## src/rtl/total_alu_pkg.sv

```systemverilog
// Shared constants and types for the total_alu datapath.
package total_alu_pkg;

    localparam int unsigned WIDTH = 4;

    localparam logic [2:0] OP_AND = 3'b000;
    localparam logic [2:0] OP_OR  = 3'b001;
    localparam logic [2:0] OP_ADD = 3'b010;
    localparam logic [2:0] OP_SUB = 3'b110;
    localparam logic [2:0] OP_SLT = 3'b111;

    typedef enum logic [1:0] {
        SLICE_AND  = 2'b00,
        SLICE_OR   = 2'b01,
        SLICE_SUM  = 2'b10,
        SLICE_LESS = 2'b11
    } slice_op_e;

endpackage

```

## src/rtl/total_alu_bit_slice.sv

```systemverilog
// One-bit ALU slice; set/overflow are meaningful only on the MSB slice.
module alu_bit_slice
    import total_alu_pkg::*;
(
    input  logic       a,
    input  logic       b,
    input  logic       less,
    input  logic       binvert,
    input  logic       cin,
    input  logic [1:0] op,
    output logic       result,
    output logic       cout,
    output logic       set,
    output logic       overflow
);

    logic w_b;
    logic w_sum;

    assign w_b      = b ^ binvert;
    assign w_sum    = a ^ w_b ^ cin;
    assign cout     = (a & w_b) | (a & cin) | (w_b & cin);
    // Signed overflow is the carry into the sign bit differing from the carry out.
    assign overflow = cin ^ cout;
    assign set      = w_sum ^ overflow;

    always_comb begin
        result = 1'b0;
        case (slice_op_e'(op))
            SLICE_AND:  result = a & w_b;
            SLICE_OR:   result = a | w_b;
            SLICE_SUM:  result = w_sum;
            SLICE_LESS: result = less;
            default:    result = 1'b0;
        endcase
    end

endmodule

```

## src/rtl/total_alu.sv

```systemverilog
// 4-bit registered ALU built from ripple-connected 1-bit slices.
module total_alu
    import total_alu_pkg::*;
(
    input  logic             clk,
    input  logic             rst,
    input  logic [WIDTH-1:0] a,
    input  logic [WIDTH-1:0] b,
    input  logic [2:0]       signal,
    output logic [WIDTH-1:0] out,
    output logic             zero,
    output logic             carry,
    output logic             overflow
);

    logic [WIDTH:0]   w_c;
    logic [WIDTH-1:0] w_slice_res;
    logic             w_set;
    logic             w_msb_ovf;
    logic [WIDTH-2:0] w_unused_set;
    logic [WIDTH-2:0] w_unused_ovf;

    logic [WIDTH-1:0] w_result;
    logic             w_carry;
    logic             w_ovf;

    logic [WIDTH-1:0] r_out;
    logic             r_zero;
    logic             r_carry;
    logic             r_ovf;

    assign w_c[0] = signal[2];

    for (genvar gi = 0; gi < WIDTH - 1; gi++) begin : g_slice
        alu_bit_slice u_slice (
            .a        (a[gi]),
            .b        (b[gi]),
            .less     ((gi == 0) ? w_set : 1'b0),
            .binvert  (signal[2]),
            .cin      (w_c[gi]),
            .op       (signal[1:0]),
            .result   (w_slice_res[gi]),
            .cout     (w_c[gi+1]),
            .set      (w_unused_set[gi]),
            .overflow (w_unused_ovf[gi])
        );
    end

    alu_bit_slice u_msb (
        .a        (a[WIDTH-1]),
        .b        (b[WIDTH-1]),
        .less     (1'b0),
        .binvert  (signal[2]),
        .cin      (w_c[WIDTH-1]),
        .op       (signal[1:0]),
        .result   (w_slice_res[WIDTH-1]),
        .cout     (w_c[WIDTH]),
        .set      (w_set),
        .overflow (w_msb_ovf)
    );

    // Reserved codes would otherwise leak slice results (e.g. 011 acts like SLT).
    always_comb begin
        w_result = '0;
        w_carry  = 1'b0;
        w_ovf    = 1'b0;
        case (signal)
            OP_AND, OP_OR, OP_SLT: begin
                w_result = w_slice_res;
            end
            OP_ADD, OP_SUB: begin
                w_result = w_slice_res;
                w_carry  = w_c[WIDTH];
                w_ovf    = w_msb_ovf;
            end
            default: begin
                w_result = '0;
            end
        endcase
    end

    always_ff @(posedge clk) begin
        if (rst) begin
            r_out   <= '0;
            r_zero  <= 1'b0;
            r_carry <= 1'b0;
            r_ovf   <= 1'b0;
        end else begin
            r_out   <= w_result;
            r_zero  <= (w_result == '0);
            r_carry <= w_carry;
            r_ovf   <= w_ovf;
        end
    end

    assign out      = r_out;
    assign zero     = r_zero;
    assign carry    = r_carry;
    assign overflow = r_ovf;

endmodule

```

## config.mk

```make
export PLATFORM = ihp-sg13g2
export DESIGN_NAME = total_alu
export DESIGN_NICKNAME = d
export VERILOG_FILES = /design/src/rtl/total_alu_pkg.sv /design/src/rtl/total_alu_bit_slice.sv /design/src/rtl/total_alu.sv
export SDC_FILE = /design/constraint.sdc
export NUM_CORES = 1
export LEC_CHECK = 0
export BUFFER_PORTS_ARGS = -buffer_cell sg13g2_buf_4
export CAP_MARGIN = 20
export CORE_AREA = 24 24 87 90
export CTS_CLUSTER_DIAMETER = 60
export DETAILED_ROUTE_END_ITERATION = 10
export DIE_AREA = 0 0 111 114
export PLACE_DENSITY = 0.59
export SYNTH_ARGS = -nofsm -noshare
export SYNTH_HDL_FRONTEND = slang
export SYNTH_HIERARCHICAL = 1
export SYNTH_SLANG_ARGS = --single-unit
```

## constraint.sdc

```tcl
create_clock -name clk -period 3.85 [get_ports clk]
set_clock_uncertainty 0.1 [all_clocks]
set_input_delay 0.385 -clock clk [delete_from_list [all_inputs] [get_ports clk]]
set_output_delay 0.385 -clock clk [all_outputs]
set_load 0.02 [all_outputs]
```

==> results of run 1 <==
==> state kept, by name, summed over array words and instances (netlist names) <==
signal and flops:
out 4, carry 1, overflow 1, zero 1
==> how the worst max path moves through the flow <==
stage	startpoint	end	slack, ns	depth (start not counted)
3_5_place_dp	signal[2]	zero$_SDFF_PP0_	1.26	16
5_1_grt	signal[2]	zero$_SDFF_PP0_	1.14	16
4_1_cts	signal[2]	zero$_SDFF_PP0_	1.41	16
2_1_floorplan	signal[2]	zero$_SDFF_PP0_	1.72	15
6_report	signal[2]	zero$_SDFF_PP0_	1.37	16
3_3_place_gp	signal[2]	zero$_SDFF_PP0_	1.34	16
==> layout by cell type, fill, tap and decap left out, types with 6 or more instances in the layout <==
cell type	instances
inv_1	11
a21oi_1	8
dfrbpq_1	7
buf_4	19
and2_1	11
buf_1	9
tiehi	7
nor3_1	13
nand2_1	6
nor4_1	24
==> through the flow <==
stage                     setup WS [ns]  utilization (%)  instances
after floorplan                    1.72                -        117
after global placement             1.34             44.0        141
after detailed placement           1.26             44.0        141
after CTS                          1.41             44.9        145
after global routing               1.14             44.9        145
final                              1.37             44.9        145
==> where the power goes <==
group          total (W)  internal [W]  switching (W)
clock network  0.0000314     0.0000161      0.0000152
logic          0.0000639     0.0000286      0.0000353
registers       0.000106      0.000105    0.000000881
==> final cells by class <==
cell class	instances	area [µm²]
fill	246	2100
multi-input combinational	86	864
sequential	7	343
timing repair buffer	28	341
tie	10	72.6
inverter	10	54.4
clock buffer	3	27.2
clock inverter	1	5.44
==> routing by layer <==
layer,part of all wire (%),vias to the layer above,track usage [%]
Metal1,-,456,-
Metal5,0,-,0
Metal3,44,26,4.75
Metal4,3.5,0,0
Metal2,53,364,8.37
==> critical path: cells and delay by family <==
family / cells / cell delay (ns)
simple gates: 7 / 0.63
xor+xnor: 1 / 0.15
buf+inv: 4 / 0.52
compound gates: 4 / 0.74
==> flow_summary.ini, run 1 <==
[place]
placed_area_um2 = 1670
gp_congestion = 0.498
dp_hpwl_mm = 2.24
portBuffers = 19

[routing]
dr_total_vias = 846
antenna_left = 0
wl_per_cell_um = 19.0
wl_metal2_mm = 1.46
viasPerCell = 5.83
wl_metal3_mm = 1.20
drt-pass1-iter-count = 4
drc_errors = 0
drt_iter0_drc = 102
wl_metal4_um = 97
wirelength_mm = 2.75

[global_route]
grt_pass1_wl_mm = 4.67
grt_max_degree = 9
grt_use_total_pct = 3.16
antenna_found_initial = 0
grt_overflow_total = 0
grt_pass1_vias = 823

[setup_path]
cp_data_required_time_ns = 3.79
worstPathCellList = buf_4, buf_1, xnor2_1, a21oi_1, inv_1, a21oi_1, inv_1, a21oi_1, nand2_1, a21o_1, nor2_1, nor4_1, and2_1, or4_1, nand3_1, and2_1
path_class = input pin to flop
critPathLaunchType = input pin
slowest_delay_ns = 0.23
critPathMostFrequentCell = a21oi_1
critPathArrivalTime_ns = 2.42
end_kind = flop
critical_path_peak_fanout = 8
crit_slowest_cell = a21oi_1

[clocking]
numClockSinks = 7
clockRootBuffer = buf_2
cts_tree = done
cts_hold_buf = 0
cts_resized = 0
clk_pin_slew_worst_paths_ns = 0.04
h-tree-depth = 1
cts_buffer_depth = 2
numCtsBuffers = 3
cts_setup_buffers = 0

[yosys]
yosys_warnings = 7
postSynthCellCount = 109
syn_area_per_cell_um2 = 12.0
netlist_area_um2 = 1310

[floorplan]
fp.dieW_um = 111
rows = 16
die-height_um = 114
start_util_pct = 34.5
fp.dieArea_um2 = 12700
ios = 20
core_area_um2 = 3800
tap_cells = 0

[power]
power_density_nw_per_um2 = 118
total_power_w = 0.000201
leakage_nw = 138
ir_drop_v = 0.000244

[timing]
finalSetupViolCount = 0
finalSetupTns_ns = 0
drv_fanout = 0
maxSlewViolCount = 0
period_share_pct = 64.5
final_hold_viol_count = 0
worstMarginPinSlew_ns = 0.255
clock.fmax_mhz = 403
finalCriticalPeriod_ns = 2.48
holdWs_ns = 0.332
relSlewSlack_pct = 89.8
rsz0062_at_grt = false

[cells_and_area]
stdcell_area_um2 = 1710
drive_above_1_share_pct = 15.2
nets = 159
num_antenna_cells = 0
synthToLayoutAreaGrowth_pct = 30.2

[min_path]
hp-start = rst
min_path_cells = 3
hold_path.class = input pin to flop
min_to = zero$_SDFF_PP0_

[outcome]
status = finished, final reports clean

[run]
max-cap-violations = 0
No activity file was read; power rests on OpenSTA's default activity.
==> inputs of run 2 (changes only) <==
clock period = 2.35 ns   (was 3.85 ns; I/O delays follow)
==> flow_summary.ini, run 2 (synthesis gave the netlist of run 1 again) <==
[outcome]
status = finished, final reports clean

[setup_path]
critPathLaunch = signal[2]
slowest_delay_ns = 0.18
critPathArrivalTime_ns = 1.97
critPathLaunchType = input pin
crit_slowest_cell = or4_1
critPathMostFrequentCell = a21oi_1
path_class = input pin to flop
critical_path_peak_fanout = 8
end_kind = flop
cp_data_required_time_ns = 2.29
worstPathCellList = buf_4, buf_2, inv_1, a21oi_1, a21oi_1, a21oi_1, inv_1, a21oi_2, nand2_1, a21o_1, nor2_1, nor4_1, and2_1, or4_1, nand3_1, and2_1

[place]
portBuffers = 19
gp_congestion = 0.498
dpl.cell_count = 142
place_ws_ns = 0.114
dp_hpwl_mm = 2.26

[routing]
drt_iter0_drc = 88
antenna_left = 0
wl_metal2_mm = 1.49
top_layer = Metal4
viasPerCell = 5.75
drt-pass1-iter-count = 4
wl_metal4_um = 36
drc_errors = 0
wl_metal3_mm = 1.18
wirelength_mm = 2.70
wl_per_cell_um = 18.5
dr_total_vias = 840

[cells_and_area]
nets = 160
largest_register_ffs = 4
layout_common_cells = 24 x nor4_1, 19 x buf_4, 13 x nor3_1
final_common_cell = nor4_1
num_antenna_cells = 0
drive_above_1_share_pct = 16.4
synthToLayoutAreaGrowth_pct = 31.3
final_cells = 146

[clocking]
numClockSinks = 7
cts_hold_buf = 0
h-tree-depth = 1
clk_pin_slew_worst_paths_ns = 0.04
clockRootBuffer = buf_2
numCtsBuffers = 3
cts_tree = done
cts_buffer_depth = 2

[timing]
clock.fmax_mhz = 491
worstMarginPinSlew_ns = 0.213
setup_ws_ns = 0.312
finalCriticalPeriod_ns = 2.04
finalSetupTns_ns = 0
rsz0062_at_grt = false
maxSlewViolCount = 0
finalSetupViolCount = 0
period_share_pct = 86.7
final_hold_viol_count = 0
drv_fanout = 0
relSlewSlack_pct = 91.5

[floorplan]
rows = 16
die-height_um = 114
ios = 20
fp.dieW_um = 111
start_util_pct = 34.5
fp.dieArea_um2 = 12700
core_area_um2 = 3800
tap_cells = 0

[power]
ir_drop_v = 0.000380
power_density_nw_per_um2 = 192
leakage_nw = 136

[global_route]
grt_max_degree = 9
grt_overflow_total = 0
grt_pass1_vias = 859
grt_use_total_pct = 3.30
antenna_found_initial = 0
grt_pass1_wl_mm = 4.79

[min_path]
min_path_cells = 3
min_to = zero$_SDFF_PP0_
hold_path.class = input pin to flop
hp-start = rst

[run]
max-cap-violations = 0
## run 2: cell count changes in the layout (fill, tap and decap cells not counted)
cell | before | now
buf_2 | 3 | 4
a21oi_2 | 0 | 1
a21oi_1 | 8 | 7
## run 2: area by class of cell
class	count	area, µm²
clock buffer	3	27.2
multi-input combinational	86	869
timing repair buffer	29	350
tie	10	72.6
inverter	10	54.4
sequential	7	343
clock inverter	1	5.44
fill	247	2080
## run 2: worst max-delay path, delay by kind of cell
kind | cells | cell delay [ns]
AND/OR/NAND/NOR | 7 | 0.62
buffers and inverters | 4 | 0.42
AO/OA/AOI/OAI | 5 | 0.69
## run 2: how the worst max path moves through the flow
stage	to	slack, ns	cells past startpoint
3_5_place_dp	zero$_SDFF_PP0_	0.11	16
4_1_cts	zero$_SDFF_PP0_	0.27	16
3_3_place_gp	zero$_SDFF_PP0_	0.11	16
6_report	zero$_SDFF_PP0_	0.31	16
5_1_grt	zero$_SDFF_PP0_	0.11	15
2_1_floorplan	zero$_SDFF_PP0_	0.37	15
## run 2: timing repair
item,4_1_cts,5_1_grt
setup endpoints to repair,0,1
setup buffers,0,0
gates resized for setup,0,1
## run 2: stage by stage
step                      area [µm²]  utilization [%]  power, W  hold slack [ns]
final                           1720             45.3  0.000331            0.185
after global routing            1720             45.3  0.000355            0.181
after detailed placement        1680             44.3  0.000280            0.341
after global placement          1680             44.3  0.000279            0.340
after CTS                       1720             45.1  0.000331            0.181
after floorplan                 1370                -  0.000236            0.253
## run 2: metal layers
layer / GRT usage (%) / vias up
Metal2: 8.72 / 370
Metal3: 5.00 / 12
Metal4: 0 / 0
Metal5: 0 / -
Metal1: - / 458
## run 2: report_power, final
group | switching [W] | internal [W]
Sequential | 0.00000140 | 0.000171
Combinational | 0.0000586 | 0.0000478
Clock | 0.0000248 | 0.0000264
Total | 0.0000848 | 0.000246
==> inputs of run 3 (changes only) <==
SETUP_SLACK_MARGIN = 0.5   (was default)
==> flow_summary.ini, run 3 (synthesis gave the netlist of run 1 again) <==
[outcome]
status = finished, final reports clean

[clocking]
clockRootBuffer = buf_2
h-tree-depth = 1
cts_tree = done
numClockSinks = 7
cts_buffer_depth = 2
cts_hold_buf = 0
numCtsBuffers = 3
clk_pin_slew_worst_paths_ns = 0.04

[place]
gp_congestion = 0.504
placed_area_um2 = 1700
portBuffers = 19
place_ws_ns = 0.169
dp_hpwl_mm = 2.25

[timing]
rsz0062_at_grt = true
period_share_pct = 75.1
holdWs_ns = 0.187
maxSlewViolCount = 0
final_hold_viol_count = 0
clock.fmax_mhz = 567
relSlewSlack_pct = 88.9
worstMarginPinSlew_ns = 0.279
finalSetupTns_ns = 0
setup_ws_ns = 0.586
drv_fanout = 0
finalCriticalPeriod_ns = 1.76
finalSetupViolCount = 0

[power]
pwr-share-seq_pct = 49.5
p_int_w = 0.000257
clkPwrFrac_pct = 14.7
total_power_w = 0.000350
power_density_nw_per_um2 = 182
switching_share_pct = 26.5
pwr-share-comb_pct = 35.8
leakage_nw = 125
p_sw_w = 0.0000926
ir_drop_v = 0.000983

[global_route]
antenna_found_initial = 0
grt_max_degree = 9
grt_use_total_pct = 3.11
grt_pass1_wl_mm = 4.53
grt_pass1_vias = 824
grt_overflow_total = 0

[run]
max-cap-violations = 0

[setup_path]
critPathLaunchType = input pin
cp_data_required_time_ns = 2.28
cp_num_buf_inv = 2
end_kind = flop
path_class = input pin to flop
critPathMostFrequentCell = a21oi_2
crit_slowest_cell = or4_1
critPathTopFamily = compound AO/OA/AOI/OAI gates
critPathArrivalTime_ns = 1.70
worstPathCellList = buf_8, xor2_1, a21oi_1, a21oi_2, a21oi_2, a21oi_2, a21oi_2, a21oi_2, inv_2, nor4_2, nor4_1, and2_1, or4_1, nand3_1, and2_1
critical_path_peak_fanout = 4
slowest_delay_ns = 0.18

[floorplan]
fp.dieArea_um2 = 12700
fp.dieW_um = 111
ios = 20
core_area_um2 = 3800
start_util_pct = 34.5
rows = 16
tap_cells = 0
die-height_um = 114

[cells_and_area]
final_common_cell = nor4_1
synthToLayoutAreaGrowth_pct = 46.3
nets = 168
drive_above_1_share_pct = 26.0
num_antenna_cells = 0
layout_common_cells = 19 x nor4_1, 18 x buf_4, 16 x buf_1
fillerInstances = 244
stdcell_area_um2 = 1920
largest_register_ffs = 4

[routing]
drc_errors = 0
dr_total_vias = 839
wirelength_mm = 2.82
wl_per_cell_um = 18.3
antenna_left = 0
viasPerCell = 5.45
drt_iter0_drc = 72
drt-pass1-iter-count = 4

[min_path]
hold_path.class = input pin to flop
## run 3: power by group through the flow
stage	logic (W)	registers, W	clock network, W
after detailed placement	0.000107	0.000175	0
after global placement	0.000105	0.000175	0
after global routing	0.000140	0.000173	0.0000600
final	0.000125	0.000173	0.0000514
after floorplan	0.0000595	0.000180	0
after CTS	0.000110	0.000173	0.0000534
## run 3: final timing paths
path                           to  start  depth (start not counted)  slack [ns]
hold / removal    zero$_SDFF_PP0_    rst                          3        0.19
setup / recovery  zero$_SDFF_PP0_   b[0]                         15        0.59
## run 3: layer usage
metal | track usage, % | part of all wire [%] | routed length (µm)
Metal4 | 0 | 1.6 | 46
Metal2 | 8.02 | 56 | 1570
Metal3 | 4.86 | 43 | 1200
Metal5 | 0 | 0 | 0
## run 3: tightest hold or removal path: cells and delay by family
family                 cells  cell delay [ns]
buffers and inverters      2             0.10
AND/OR/NAND/NOR            1             0.07
## run 3: repair_timing
action,in CTS,in global routing
pin swaps,1,11
resized for setup,1,16
setup endpoints to repair,1,1
setup buffers,3,6
## run 3: area by class of cell
cell class	instances	area, µm²	share of cell area, %
Clock buffer	3	27.2	1.42
Clock inverter	1	5.44	0.284
Inverter	10	59.9	3.12
Multi-Input combinational cell	86	956	49.8
Sequential cell	7	343	17.9
Tie cell	10	72.6	3.78
Timing Repair Buffer	37	455	23.7
## run 3: through the flow
| step | utilization [%] | cells |
|---|---|---|
| final | 50.5 | 154 |
| after global routing | 50.5 | 154 |
| after CTS | 46.2 | 148 |
| after detailed placement | 44.6 | 141 |
| after global placement | 44.6 | 141 |
| after floorplan | - | 117 |
